**src/rtl/decode.sv**
```systemverilog
// Decode stage: splits a 16-bit instruction into a registered operand bundle,
// owns the 8x16 register file and raises a load-use interlock.
// Optional feature: define DECODE_BYPASS_EN to forward same-cycle write-back
// data to operand reads (write-first). When undefined, reads return the old
// register value and a write becomes visible on the next cycle (read-first).
module decode (
    input  logic        clk,
    input  logic        rst,
    input  logic [15:0] inst,
    input  logic [15:0] pc,
    input  logic        in_valid,
    input  logic        stall,
    input  logic        flush,
    input  logic        wb_en,
    input  logic [2:0]  wb_addr,
    input  logic [15:0] wb_data,
    output logic        hold,
    output logic        d_valid,
    output logic [15:0] d_pc,
    output logic [3:0]  d_op,
    output logic [2:0]  d_rd,
    output logic [15:0] d_a,
    output logic [15:0] d_b,
    output logic [15:0] d_imm,
    output logic        d_wen,
    output logic        d_illegal
);

    localparam logic [3:0] OpNop  = 4'd0;
    localparam logic [3:0] OpAdd  = 4'd1;
    localparam logic [3:0] OpSub  = 4'd2;
    localparam logic [3:0] OpAnd  = 4'd3;
    localparam logic [3:0] OpOr   = 4'd4;
    localparam logic [3:0] OpAddi = 4'd5;
    localparam logic [3:0] OpLd   = 4'd6;
    localparam logic [3:0] OpSt   = 4'd7;
    localparam logic [3:0] OpBeq  = 4'd8;
    localparam logic [3:0] OpJmp  = 4'd9;

    // Register file; entry 0 is never written so it always reads zero.
    logic [15:0] r_rf [8];

    // Output bundle registers
    logic        r_valid;
    logic [15:0] r_pc;
    logic [3:0]  r_op;
    logic [2:0]  r_rd;
    logic [15:0] r_a;
    logic [15:0] r_b;
    logic [15:0] r_imm;
    logic        r_wen;
    logic        r_illegal;

    // Instruction fields
    logic [3:0]  w_op;
    logic [2:0]  w_f1;
    logic [2:0]  w_f2;
    logic [2:0]  w_f3;
    logic [15:0] w_sext6;
    logic [15:0] w_sext12;

    assign w_op     = inst[15:12];
    assign w_f1     = inst[11:9];
    assign w_f2     = inst[8:6];
    assign w_f3     = inst[5:3];
    assign w_sext6  = {{10{inst[5]}}, inst[5:0]};
    assign w_sext12 = {{4{inst[11]}}, inst[11:0]};

    // Decoded (pre-register) bundle
    logic        w_a_is_reg;
    logic        w_b_is_reg;
    logic [2:0]  w_src_b;
    logic [2:0]  w_dec_rd;
    logic [15:0] w_dec_imm;
    logic        w_dec_wen;
    logic        w_dec_ill;
    logic [15:0] w_val_a;
    logic [15:0] w_val_b;
    logic [15:0] w_dec_a;
    logic [15:0] w_dec_b;
    logic        w_hazard;

    // Field selection per opcode class
    always_comb begin
        w_a_is_reg = 1'b0;
        w_b_is_reg = 1'b0;
        w_src_b    = w_f3;
        w_dec_rd   = 3'd0;
        w_dec_imm  = 16'd0;
        w_dec_wen  = 1'b0;
        w_dec_ill  = 1'b0;
        case (w_op)
            OpAdd, OpSub, OpAnd, OpOr: begin
                w_dec_rd   = w_f1;
                w_a_is_reg = 1'b1;
                w_b_is_reg = 1'b1;
                w_src_b    = w_f3;
                w_dec_wen  = 1'b1;
            end
            OpAddi, OpLd: begin
                w_dec_rd   = w_f1;
                w_a_is_reg = 1'b1;
                w_dec_imm  = w_sext6;
                w_dec_wen  = 1'b1;
            end
            OpSt, OpBeq: begin
                w_a_is_reg = 1'b1;
                w_b_is_reg = 1'b1;
                w_src_b    = w_f1;
                w_dec_imm  = w_sext6;
            end
            OpJmp: begin
                w_dec_imm = w_sext12;
            end
            OpNop: begin
            end
            default: begin
                w_dec_ill = 1'b1;
            end
        endcase
        // A write to R0 would be discarded anyway; suppress it at the source.
        if (w_dec_rd == 3'd0) begin
            w_dec_wen = 1'b0;
        end
    end

    // Register file read ports
    always_comb begin
        w_val_a = (w_f2 == 3'd0) ? 16'd0 : r_rf[w_f2];
        w_val_b = (w_src_b == 3'd0) ? 16'd0 : r_rf[w_src_b];
`ifdef DECODE_BYPASS_EN
        if (wb_en && (wb_addr == w_f2) && (w_f2 != 3'd0)) begin
            w_val_a = wb_data;
        end
        if (wb_en && (wb_addr == w_src_b) && (w_src_b != 3'd0)) begin
            w_val_b = wb_data;
        end
`else
        // Read-first: a same-cycle write-back is seen by the next instruction.
`endif
    end

    assign w_dec_a = w_a_is_reg ? w_val_a : 16'd0;
    assign w_dec_b = w_b_is_reg ? w_val_b : 16'd0;

    // Load-use hazard: the load in the output register feeds a source here.
    assign w_hazard = r_valid && (r_op == OpLd) && (r_rd != 3'd0) && in_valid &&
                      ((w_a_is_reg && (w_f2 == r_rd)) || (w_b_is_reg && (w_src_b == r_rd)));

    // Fetch interlock; forced low while in reset.
    assign hold = !rst && !flush && (stall || w_hazard);

    // Register file write-back, independent of the pipeline controls
    always_ff @(posedge clk or posedge rst) begin
        if (rst) begin
            for (int k = 0; k < 8; k++) begin
                r_rf[k] <= 16'd0;
            end
        end else if (wb_en && (wb_addr != 3'd0)) begin
            r_rf[wb_addr] <= wb_data;
        end
    end

    // Output bundle: flush > stall > hazard bubble > accept > idle bubble
    always_ff @(posedge clk or posedge rst) begin
        if (rst) begin
            r_valid   <= 1'b0;
            r_pc      <= 16'd0;
            r_op      <= 4'd0;
            r_rd      <= 3'd0;
            r_a       <= 16'd0;
            r_b       <= 16'd0;
            r_imm     <= 16'd0;
            r_wen     <= 1'b0;
            r_illegal <= 1'b0;
        end else if (flush) begin
            r_valid <= 1'b0;
        end else if (stall) begin
            r_valid <= r_valid;
        end else if (w_hazard) begin
            r_valid <= 1'b0;
        end else if (in_valid) begin
            r_valid   <= 1'b1;
            r_pc      <= pc;
            r_op      <= w_op;
            r_rd      <= w_dec_rd;
            r_a       <= w_dec_a;
            r_b       <= w_dec_b;
            r_imm     <= w_dec_imm;
            r_wen     <= w_dec_wen;
            r_illegal <= w_dec_ill;
        end else begin
            r_valid <= 1'b0;
        end
    end

    assign d_valid   = r_valid;
    assign d_pc      = r_pc;
    assign d_op      = r_op;
    assign d_rd      = r_rd;
    assign d_a       = r_a;
    assign d_b       = r_b;
    assign d_imm     = r_imm;
    assign d_wen     = r_wen;
    assign d_illegal = r_illegal;

endmodule

```
**config.mk**
```make
export PLATFORM = asap7
export DESIGN_NAME = decode
export DESIGN_NICKNAME = d
export VERILOG_FILES = /design/src/rtl/decode.sv
export SDC_FILE = /design/constraint.sdc
export NUM_CORES = 1
export LEC_CHECK = 0
export BUFFER_PORTS_ARGS = -buffer_cell BUFx4_ASAP7_75t_R
export CELL_PAD_IN_SITES_DETAIL_PLACEMENT = 2
export CELL_PAD_IN_SITES_GLOBAL_PLACEMENT = 2
export CORE_MARGIN = 1
export CORE_UTILIZATION = 35
export CORNER = TC
export CTS_CLUSTER_DIAMETER = 10
export DETAILED_ROUTE_END_ITERATION = 8
export GPL_TIMING_DRIVEN = 0
export PLACE_DENSITY = 0.81
export RECOVER_POWER = 50
export SLEW_MARGIN = 25
export SYNTH_ARGS = -nofsm -noshare
export SYNTH_HDL_FRONTEND = slang
export SYNTH_SLANG_ARGS = --single-unit
```
**constraint.sdc**
```tcl
# times in ps, capacitances in fF
create_clock -name clk -period 650 [get_ports clk]
set_input_delay 32.5 -clock clk [delete_from_list [all_inputs] [get_ports clk]]
set_output_delay 32.5 -clock clk [all_outputs]
set_load 2 [all_outputs]
```
-- Word level (Yosys, flattened, before mapping)
Index checks and enable logic that the tools add are counted.
- register bits: 202
- bits in read-only memories: 0
- word-level logic and storage cells: 92
- memories kept: 0
- RAM bits: 0
- latch bits: 0
- div/mod/pow operators: 0
- multiplexer cells: 25
- reduce and logical (&&, ||, !) cells: 27
- add/sub/neg operators: 0
- bitwise logic cells: 6
- multipliers: 0
- shifts and indexed selects: 0
- eq/ne operators: 13
- $lt $le $gt $ge: 4
- operator list (kind ; number):
    $mux W16 ; 9
    $bwmux W128 ; 1
    $bmux W16 S3 ; 2
    $demux W16 S3 ; 1
    $pmux W16 S2 ; 1
    $eq A4 B3 Y1 const B ; 5
    $ge A4 B4 Y1 const B ; 3
    $not A3 Y4 ; 3
    $reduce_or A6 Y1 ; 2
    $logic_and A1 B1 Y1 ; 10
    $reduce_or A10 Y1 ; 1
    $logic_not A3 Y1 ; 3
    $mux W1 ; 9
    $eq A4 B2 Y1 const B ; 2
    $eq A4 B4 Y1 const B ; 2
    $reduce_or A8 Y1 ; 1
    $eq A3 B3 Y1 ; 2
    $mux W3 ; 2
    $reduce_bool A3 Y1 ; 2
    $eq A4 B1 Y1 const B ; 1
    $logic_not A4 Y1 ; 1
    $lt A4 B1 Y1 const B ; 1
    $reduce_and A4 Y1 ; 1
    $reduce_or A4 Y1 ; 1
    other kinds (5) ; 9

-- Depth between registers and ports, before layout
Gate-level depths: netlist of the first run.
- depth in word-level cells: 10
- depth in mapped cells: 13
- mapped depth without buffers: 8

-- Worst setup path after synthesis of the first run
OpenSTA, ideal clock, no wires.
- path kind: input to output
- start: input port rst
- end: output port hold
- slack: -75.3 ps
- required time: 617.5 ps
- data arrival time: 692.8 ps
- stages: 2
- path through: INVx1 AND3x1
- word-level cells in the longest chain between the ends: 3
- ends and longest elaborated chain (item ; line ; source):
    start, declared ; 8 ; input logic rst,
    $logic_not A1 Y1 (no source line) ; n/a ;
    $logic_and A1 B1 Y1 (2 in a row) ; 151 ; assign hold = !rst && !flush && (stall || w_hazard);
    end, declared ; 17 ; output logic hold,
Every way passes these cells.

-- Worst setup path after layout of the first run
Same ends and word-level chain as after synthesis.

==> results.py, run 1 <==
metrics = {
    "clocking": {
        "maximum_clock_insertion_buffer_count": 2,
        "tritoncts.num_buffers": 17,
        "cts_tree": "done",
        "path_clk_slew_ps": 13,
        "cts_setup_buffers": 0,
        "cts_sinks": 182,
        "depth_of_the_cts_h_tree": 4,
        "clockRootBuffer": "BUFx8",
        "clk_latency_ps": 82,
    },
    "status": {
        "violations": "slew limit",
        "run_status": "finished, violations left",
    },
    "yosys": {
        "synthDominantAreaCellType": "DFFASRHQNx1",
        "synthTopCellsByArea": "DFFASRHQNx1 (43%), OA21x2 (12%), NAND2x1 (8.8%)",
        "post_synth_instance_area_um2": 161.7,
        "yosysMostFrequentCell": "OA21x2",
        "synthArstFlopShare": 1.000,
        "syn-mean-instance-area_um2": 0.1372,
        "synth_commonest_cells": "OA21x2 (191), DFFASRHQNx1 (182), NAND2x1 (163), INVx1 (150), BUFx2 (80)",
        "yosysUniqueCellTypes": 34,
        "ys.flop_type": "DFFASRHQNx1",
        "ys.warnings.count": 1,
        "synth_top_area_share": 0.4266,
        "yosysSeqAreaShare": 0.4266,
        "count_of_mapped_cells_out_of_synthesis": 1179,
        "ys_ff_latch": 182,
    },
    "worst_setup_path": {
        "crit_type": "input pin to output pin",
        "worstPathMaxFanout": 71,
        "register_to_register_setup_slack_ps": 285,
        "timing.critical_path.to": "hold",
        "crit_path_start": "rst",
        "worst-endpoint-required_ps": 618,
        "timing.critical_path.slowest_cell_delay_ps": 149,
        "worst_r2r_endpoint": "d_rd[2]",
        "r2r-start": "d_op[2]",
        "crit_chain": "BUFx2 > BUFx2 > BUFx4 > BUFx2 > INVx1 > BUFx24 > AND3x1 > BUFx4",
        "timing.critical_path.buf_inv": 7,
        "slowest_stage_cell_crit_path": "INVx1",
        "critical_path_arrival_ps": 430,
        "rr_worst_depth": 11,
        "cp.depth": 8,
        "path_delay_family": "buffers and inverters",
        "critPathLaunchType": "input pin",
        "critical_path.endpoint_type": "output pin",
        "timing.critical_path.mode_cell": "BUFx2",
    },
    "pwr": {
        "powerDensity_nw_per_um2": 5764,
        "intPower_mw": 0.7804,
        "total_power_mw": 1.150,
        "power_frac_clock": 0.307,
        "total_switching_power_mw": 0.3696,
        "combPwrFrac": 0.312,
        "leakage_nw": 144.7,
        "share_seq_of_total_power": 0.381,
        "ir_drop_mv": 1.951,
        "power.share.switching": 0.3214,
    },
    "timing": {
        "slew-limit-headroom": -0.2560,
        "timing_hold_violations_final": 0,
        "setup-violations-final": 0,
        "min_period_ps": 462.0,
        "highest_clock_rate_ghz": 2.164,
        "rsz0062_at_grt": "false",
        "layout_worst_path_cycle_share": 0.7108,
        "finalClockSkew_ps": 6.974,
        "timing_max_transition_violations_final": 114,
        "max_slew.worst_pin.slew_ps": 401.9,
        "setup_tns_ps": 0,
    },
    "job": {
        "drv.max_cap_violation_count": 0,
    },
    "detailed_routing": {
        "detailedRoute.firstPassIterationCount": 4,
        "total_via_count_in_the_routed_design": 12870,
        "drc": 0,
        "post_drt_via_cell_ratio": 7.390,
        "ant_nets": 0,
        "initialDrtViolationCount": 259,
        "drt-total-wl_um": 4974,
        "wire_per_inst_um": 2.855,
    },
    "floorplan": {
        "floorplan.die.height_um": 23.50,
        "rows": 79,
        "coreArea_um2": 457.3,
        "floorplan.die_area_um2": 552.0,
        "boundaryPins": 132,
        "fp.dieW_um": 23.50,
        "floorplan.initialDensity": 0.3537,
    },
    "placement": {
        "port_buffers": 130,
        "dpl-instance-area_um2": 188.5,
        "dp_hpwl_um": 3839,
        "globalplace.congestion": 0.6161,
    },
    "worst_hold_path": {
        "min_path_type": "input pin to flop",
    },
    "grt": {
        "grt_use_m2": 0.2530,
        "grt_first_pass_wirelength_um": 7395,
        "gr-usage-m4": 0.02300,
        "grt_overflow_total": 0,
        "global_route_usage_over_all_layers": 0.1081,
        "grt_most_used_layer": "M2",
        "global_route.usage.m3": 0.2279,
        "maximum_number_of_pins_on_one_net_before_global_route_repair": 72,
        "first_global_vias": 12130,
    },
    "layout": {
        "area_delta_synth_final_pct": 23.40,
        "share_of_final_layout_standard_cells_stronger_than_drive_strength_1": 0.3977,
        "insertedDiodeCount": 0,
        "final_nets": 1629,
        "design_area_um2": 199.6,
    },
}
==> sequential cells by signal, summed over array words and instances (netlist names) <==
register and cells:
d_a 16, d_b 16, d_illegal 1, d_imm 12, d_op 4, d_pc 16
d_rd 3, d_valid 1, d_wen 1, r_rf 112
==> worst min-delay path by stage <==
stage,slack [ps],start,cells after the start,to
CTS,0.3,inst[3],4,d_imm[3]
floorplan,43,pc[0],1,d_pc[0]
global route,2,wb_data[15],3,r_rf[47]
detailed placement,51,rst,2,d_pc[5]
global placement,57,d_a[14],1,d_a[14]
finish,4,inst[3],4,d_imm[3]
==> metrics by stage <==
step	setup slack, ps	std cells	hold slack [ps]	utilization
finish	188.0	1742	3.783	0.4364
global route	160.6	1742	1.577	0.4364
global placement	110.3	1648	56.56	0.4101
CTS	185.9	1741	0.3076	0.4373
floorplan	233.5	1360	43.17	-
detailed placement	236.4	1650	50.87	0.4122
==> timing repair <==
action | in CTS | in global routing
hold buffers | 60 | 1
gates resized for setup | 0 | 0
hold endpoints to repair | 180 | 1
==> layer usage <==
layer  wire, um  share of wire  up-vias
M1            -              -     4621
M2         2004           0.40     7527
M3         2515           0.51      643
M4          361          0.073       82
M5           93          0.019        0
M6            0              0        0
M7            0              0        -
==> power groups by stage <==
stage / registers [mW] / clock network, mW / logic [mW]
floorplan: 0.430 / 0 / 0.260
global placement: 0.443 / 0 / 0.345
detailed placement: 0.442 / 0 / 0.352
CTS: 0.437 / 0.356 / 0.359
global route: 0.442 / 0.367 / 0.376
finish: 0.438 / 0.353 / 0.359
==> layout by cell type, fill, tap and decap left out, types with 2 or more instances in the layout <==
master       instances
AND2x2              31
AND3x1              38
AND4x1               2
AO21x1              36
AO221x1             46
AO32x1              18
AOI21x1              3
BUFx10               2
BUFx12f              2
BUFx16f             16
BUFx2              143
BUFx3               11
BUFx4              130
BUFx4f               2
BUFx6f               5
BUFx8                4
DFFASRHQNx1        182
INVx1              150
INVx3                2
INVx4                2
INVx6                3
NAND2x1            163
NOR2x1               3
OA211x2             34
OA21x2             191
OA31x2              17
OAI21x1             68
OR2x2               24
OR3x1               41
OR4x1               19
TIEHIx1            182
XOR2x2               3
==> worst reg2reg max path, stage delays in order, from the launching register on <==
cell and delay [ps]:
DFFASRHQNx1 55, INVx1 20, AND4x1 34, AND3x1 33, AND5x1 40, AO21x1 22
AO31x2 26, BUFx6f 23, NOR2x2 17, BUFx6f 29, BUFx12f 30, OAI21x1 13
==> cell type report <==
type / count / area [um2]
buffer: 100 / 8.281
multi-input combinational: 746 / 77.84
sequential: 182 / 68.99
clock buffer: 23 / 6.313
tap: 158 / 4.607
tie: 182 / 7.961
inverter: 150 / 6.561
clock inverter: 8 / 0.7727
timing repair buffer: 193 / 18.23
fill: 2890 / 257.7
==> cells by family (layout without fill, tap and decap cells) <==
kind of cell              Yosys count  count (layout)  share of synthesized area
xor gates and xnor gates            5               5                   0.005049
buffers and inverters             250             474                    0.09178
AOI/OAI and AO/OA                 416             416                     0.2972
DFF                               182             182                     0.4266
and+or+nand+nor                   325             325                     0.1791
other                               1             182                  0.0002705
Note: power is estimated with default switching activity, not from simulation.
==> run 2, diff against run 1 <==
- ABC_AREA: not set -> 1
- PLACE_DENSITY: 0.81 -> 0.83
- clock period: 650 -> 390 ps (I/O delays scaled with it)
==> run 2 against run 1 <==
  * The flow still finishes with violations (slew limit)
  * Design area grew 4.6%
  * Utilization is 0.54 points higher
  * Power rose by 59%
  * Register-to-register slack got worse by 260 ps
  * Largest cell class unchanged
==> results.py, run 2 <==
metrics = {
    "worst_setup_path": {
        "critical_path.endpoint_type": "flop",
        "crit_type": "flop to flop",
        "crit_path_start": "d_rd[2]",
        "timing.critical_path.buf_inv": 6,
        "critical_path_arrival_ps": 423,
        "cp.depth": 13,
        "rr_worst_depth": 13,
        "timing.critical_path.slowest_cell_delay_ps": 55,
        "slowest_stage_cell_crit_path": "DFFASRHQNx1",
        "crit_chain": "BUFx2 > XNOR2x2 > INVx1 > AND3x1 > AND2x2 > INVx1 > OAI21x1 > AOI21x1 > BUFx3 > BUFx4f > NAND2x1 > BUFx2 > NAND2x1",
        "r2r-start": "d_rd[2]",
        "critPathLaunchType": "flop",
        "worstPathMaxFanout": 10,
        "worst-endpoint-required_ps": 448,
        "path_delay_family": "buffers and inverters",
    },
    "detailed_routing": {
        "initialDrtViolationCount": 285,
        "post_drt_via_cell_ratio": 6.760,
        "detailedRoute.firstPassIterationCount": 4,
        "drt-total-wl_um": 4947,
        "total_via_count_in_the_routed_design": 13030,
        "wire_per_inst_um": 2.567,
        "ant_nets": 0,
        "drc": 0,
    },
    "timing": {
        "timing_max_transition_violations_final": 79,
        "rsz0062_at_grt": "false",
        "highest_clock_rate_ghz": 2.745,
        "finalClockSkew_ps": 8.963,
        "setup_tns_ps": 0,
        "timing_hold_violations_final": 0,
        "finalWorstSetupSlack_ps": 25.72,
        "layout_worst_path_cycle_share": 0.9340,
        "setup-violations-final": 0,
        "slew-limit-headroom": -0.1518,
        "hold_ws_ps": 4.851,
        "max_slew.worst_pin.slew_ps": 368.6,
        "min_period_ps": 364.3,
    },
    "pwr": {
        "leakage_nw": 143.7,
        "powerDensity_nw_per_um2": 8746,
        "ir_drop_mv": 3.423,
    },
    "grt": {
        "gr-usage-m4": 0.01771,
        "grt_overflow_total": 0,
        "maximum_number_of_pins_on_one_net_before_global_route_repair": 79,
        "global_route_usage_over_all_layers": 0.1068,
        "global_route.usage.m3": 0.2281,
        "first_global_vias": 12610,
        "grt_most_used_layer": "M2",
        "grt_first_pass_wirelength_um": 7490,
        "grt_use_m2": 0.2515,
    },
    "layout": {
        "design_area_um2": 208.7,
        "final_nets": 1811,
        "area_delta_synth_final_pct": 24.11,
        "largest_register_ff_count": 112,
        "most-common-layout-cells": "NAND2x1 (279), INVx1 (202), DFFASRHQNx1 (182), TIEHIx1 (182), BUFx2 (173)",
        "register_area_um2": 68.99,
        "top_register": "r_rf",
        "area_used_by_multi_input_combinational_logic_um2": 83.49,
        "insertedDiodeCount": 0,
        "layout_commonest_cell": "NAND2x1",
        "fillers": 3084,
        "share_of_final_layout_standard_cells_stronger_than_drive_strength_1": 0.2581,
    },
    "clocking": {
        "clk_latency_ps": 83,
        "maximum_clock_insertion_buffer_count": 2,
        "cts.repair.resized": 0,
        "cts_sinks": 182,
        "cts_tree": "done",
        "tritoncts.num_buffers": 17,
        "clockRootBuffer": "BUFx8",
        "path_clk_slew_ps": 14,
        "depth_of_the_cts_h_tree": 4,
    },
    "yosys": {
        "synth_xor_xnor_area_share": 0.002861,
        "count_of_mapped_cells_out_of_synthesis": 1323,
        "yosysSeqAreaShare": 0.4103,
        "ys_ff_latch": 182,
        "area_fraction_in_and_or_nand_and_nor_cells_after_synthesis": 0.2650,
        "yosysMostFrequentCell": "NAND2x1",
        "synth_compound_area_frac": 0.2286,
        "synthTopCellsByArea": "DFFASRHQNx1 (41%), NAND2x1 (15%), NOR2x1 (8.2%)",
        "synth_commonest_cells": "NAND2x1 (279), INVx1 (203), DFFASRHQNx1 (182), NOR2x1 (157), AO21x1 (120)",
        "synth_fa_ha_area_frac": 0,
        "syn-mean-instance-area_um2": 0.1271,
        "yosysUniqueCellTypes": 30,
        "post_synth_instance_area_um2": 168.2,
        "ys.warnings.count": 1,
        "synthArstFlopShare": 1.000,
        "ys.flop_type": "DFFASRHQNx1",
        "synth_top_area_share": 0.4103,
        "synth_comb_area_leader": "simple AND/OR/NAND/NOR gates",
        "synthDominantAreaCellType": "DFFASRHQNx1",
    },
    "placement": {
        "dp_hpwl_um": 3735,
        "dp_slack_ps": -12.16,
        "globalplace.congestion": 0.6115,
        "dpl-instance-area_um2": 194.6,
        "port_buffers": 126,
    },
    "worst_hold_path": {
        "hp-start": "inst[0]",
        "min_path_cells": 5,
        "min_path_type": "input pin to flop",
    },
    "floorplan": {
        "floorplan.die.height_um": 23.92,
        "coreArea_um2": 472.4,
        "rows": 80,
        "fp.dieW_um": 23.92,
        "boundaryPins": 132,
        "floorplan.initialDensity": 0.3560,
        "floorplan.die_area_um2": 572.1,
    },
    "status": {
        "violations": "slew limit",
        "run_status": "finished, violations left",
    },
    "job": {
        "drv.max_cap_violation_count": 0,
    },
}
==> run 2: final cells by class <==
cell class | instances | share of cell area
Sequential cell | 182 | 0.3306
Tap cell | 160 | 0.02235
Clock inverter | 8 | 0.004611
Timing Repair Buffer | 231 | 0.09829
Buffer | 83 | 0.03088
Multi-Input combinational cell | 849 | 0.4000
Inverter | 208 | 0.04457
Clock buffer | 24 | 0.03060
Tie cell | 182 | 0.03814
==> run 2: logic make-up (layout without fill, tap and decap cells) <==
group	Yosys count	in the layout
AO/OA/AOI/OAI	359	359
XOR/XNOR	3	3
buffers and inverters	291	554
flip-flops	182	182
other	1	182
AND/OR/NAND/NOR	487	487
==> run 2: through the flow <==
stage / total power [mW] / util / cells
6_report: 1.825 / 0.4418 / 1927
5_1_grt: 1.888 / 0.4418 / 1927
4_1_cts: 1.832 / 0.4434 / 1927
3_5_place_dp: 1.223 / 0.4119 / 1792
3_3_place_gp: 1.210 / 0.4099 / 1790
2_1_floorplan: 1.069 / - / 1504
==> run 2: timing repair <==
item | in CTS | in global routing
setup buffers | 0 | 0
endpoints found under the hold margin | 152 | 0
hold buffers | 103 | 0
==> run 2: worst register-to-register path, stage by stage (launching register included) <==
cell	delay, ps
DFFASRHQNx1	55
BUFx2	33
XNOR2x2	35
INVx1	8
AND3x1	14
AND2x2	21
INVx1	12
OAI21x1	13
AOI21x1	27
BUFx3	41
BUFx4f	37
NAND2x1	14
BUFx2	22
NAND2x1	10
==> run 2: worst paths after layout <==
check,to,slack [ps]
max,d_pc[15],26
min,d_imm[0],5
max reg2reg,d_pc[15],26
min reg2reg,d_b[10],72
max in group asynchronous,r_rf[75],40
min in group asynchronous,d_pc[13],49
==> run 2: report_power, final <==
part / switching [mW] / internal (mW) / leakage [nW]
clock network: 0.236 / 0.352 / 10.8
logic: 0.342 / 0.263 / 103
registers: 0.0615 / 0.571 / 30.4
total: 0.639 / 1.19 / 144
==> run 2: metal layers <==
layer  wire (um)  up-vias
M6             0        0
M5            87        0
M7             0        -
M3          2521      612
M2          2009     7512
M1             -     4840
M4           328       62
==> run 3, diff against run 2 <==
- CORE_ASPECT_RATIO: not set -> 0.9
==> run 3 against run 2 <==
  * The run still ends with slew limit unresolved
  * Utilization hardly changed
  * Sequential cell count stayed put
  * Power is 0.64% lower
  * Non-clock buffer count is 15 higher
  * Combinational power is 0.7% higher
  * Register-to-register slack worse by 4 ps
  * Largest power group unchanged
==> results.py, run 3 (synthesis gave the netlist of run 2 again) <==
metrics = {
    "status": {
        "run_status": "finished, violations left",
        "violations": "slew limit",
    },
    "clocking": {
        "cts_sinks": 182,
        "depth_of_the_cts_h_tree": 4,
        "cts_setup_buffers": 0,
        "clk_latency_ps": 95,
        "tritoncts.num_buffers": 17,
        "path_clk_slew_ps": 14,
        "cts_tree": "done",
        "maximum_clock_insertion_buffer_count": 2,
        "clockRootBuffer": "BUFx8",
    },
    "detailed_routing": {
        "total_via_count_in_the_routed_design": 13360,
        "drt-total-wl_um": 5108,
        "ant_nets": 0,
        "post_drt_via_cell_ratio": 6.913,
        "drc": 0,
        "wire_per_inst_um": 2.643,
        "initialDrtViolationCount": 236,
        "detailedRoute.firstPassIterationCount": 4,
    },
    "placement": {
        "port_buffers": 126,
        "globalplace.congestion": 0.6389,
        "dp_hpwl_um": 3792,
        "dpl-instance-area_um2": 194.4,
    },
    "timing": {
        "highest_clock_rate_ghz": 2.661,
        "slew-limit-headroom": -0.1151,
        "rsz0062_at_grt": "false",
        "timing_max_transition_violations_final": 77,
        "max_slew.worst_pin.slew_ps": 356.8,
        "hold_ws_ps": 2.562,
        "setup-violations-final": 0,
        "setup_tns_ps": 0,
        "finalClockSkew_ps": 22.20,
        "min_period_ps": 375.8,
        "layout_worst_path_cycle_share": 0.9635,
        "timing_hold_violations_final": 0,
    },
    "worst_setup_path": {
        "timing.critical_path.mode_cell": "NAND2x2",
        "crit_chain": "BUFx2 > BUFx2 > BUFx4 > NAND2x2 > INVx2 > NAND2x2 > NAND2x2 > INVx1 > NAND2x2 > OAI21x1 > NOR2x1 > AOI21x1 > NOR2x1 > OA21x2 > BUFx4",
        "path_delay_family": "simple AND/OR/NAND/NOR gates",
        "register_to_register_setup_slack_ps": 22,
        "critPathLaunchType": "input pin",
        "r2r-start": "d_rd[1]",
        "critical_path.endpoint_type": "output pin",
        "slowest_stage_cell_crit_path": "NAND2x2",
        "crit_type": "input pin to output pin",
        "critical_path_arrival_ps": 356,
        "crit_path_start": "inst[12]",
        "timing.critical_path.slowest_cell_delay_ps": 42,
        "worstPathMaxFanout": 10,
        "worst_r2r_endpoint": "d_b[15]",
        "cp.depth": 15,
        "rr_worst_depth": 11,
        "timing.critical_path.to": "hold",
        "worst-endpoint-required_ps": 371,
        "timing.critical_path.buf_inv": 6,
    },
    "grt": {
        "grt_first_pass_wirelength_um": 7612,
        "gr-usage-m4": 0.02804,
        "global_route_usage_over_all_layers": 0.1100,
        "global_route.usage.m3": 0.2297,
        "grt_use_m2": 0.2559,
        "first_global_vias": 12650,
        "grt_overflow_total": 0,
        "grt_most_used_layer": "M2",
        "maximum_number_of_pins_on_one_net_before_global_route_repair": 77,
    },
    "floorplan": {
        "fp.dieW_um": 25.11,
        "coreArea_um2": 473.2,
        "rows": 76,
        "floorplan.initialDensity": 0.3554,
        "floorplan.die_area_um2": 572.3,
        "floorplan.die.height_um": 22.80,
        "boundaryPins": 132,
    },
    "layout": {
        "design_area_um2": 209.0,
        "final_nets": 1826,
        "postLayoutCoreUtil": 0.4417,
        "insertedDiodeCount": 0,
        "most-common-layout-cells": "NAND2x1 (279), INVx1 (202), BUFx2 (189)",
        "area_delta_synth_final_pct": 24.28,
        "share_of_final_layout_standard_cells_stronger_than_drive_strength_1": 0.2639,
        "layout_commonest_cell": "NAND2x1",
        "largest_register_ff_count": 112,
        "top_register": "r_rf",
    },
    "pwr": {
        "powerDensity_nw_per_um2": 8678,
        "leakage_nw": 144.6,
        "total_power_mw": 1.814,
        "ir_drop_mv": 3.535,
    },
    "job": {
        "drv.max_cap_violation_count": 0,
    },
    "worst_hold_path": {
        "min_path_type": "input pin to flop",
    },
}
[run 3: power by group]
| part | switching [mW] | leakage [nW] | internal [mW] |
|---|---|---|---|
| logic | 0.345 | 104 | 0.265 |
| registers | 0.0627 | 30.4 | 0.570 |
| clock network | 0.241 | 10.2 | 0.330 |
| total | 0.649 | 145 | 1.17 |
[run 3: worst min-delay path by stage]
stage	startpoint	endpoint	cells after the start
floorplan	pc[15]	d_pc[15]	2
finish	wb_data[6]	r_rf[22]	4
CTS	inst[0]	d_imm[0]	5
global placement	inst[14]	d_op[2]	3
global route	wb_data[4]	r_rf[20]	4
detailed placement	rst	d_op[3]	2
[run 3: layout make-up]
| class | count | area, um2 |
|---|---|---|
| flip-flops and latches | 182 | 68.99 |
| plain buffers | 83 | 6.444 |
| inverters | 208 | 9.302 |
| tie cells | 182 | 7.961 |
| clock inverters | 9 | 0.8602 |
| fillers | 3080 | 264.2 |
| clock buffers | 22 | 5.905 |
| repair buffers | 246 | 21.61 |
| multi-input cells | 849 | 83.49 |
| well taps | 152 | 4.432 |
[run 3: worst reg2reg max path, delay by kind of cell, from the launching register on]
| kind | cells | stage delay (ps) |
|---|---|---|
| buffers and inverters | 4 | 123 |
| AND/OR/NAND/NOR | 4 | 76 |
| flip-flops | 1 | 56 |
| AO/OA/AOI/OAI | 2 | 44 |
| XOR/XNOR | 1 | 31 |
[run 3: per-layer routing]
layer	wire length [um]	vias up
M1	-	4869
M2	2122	7750
M3	2540	652
M4	342	90
M5	102	2
M6	0	0
M7	0	-
[run 3: metrics by stage]
stage | setup slack (ps) | std cells
floorplan | 45.37 | 1504
finish | 14.22 | 1933
global route | 3.171 | 1933
CTS | 24.42 | 1928
detailed placement | -9.800 | 1784
global placement | -6.933 | 1782
[run 3: repair_timing]
item / CTS / global route
endpoints found under the hold margin: 200 / 6
hold buffers: 113 / 5
resized for setup: 0 / 0
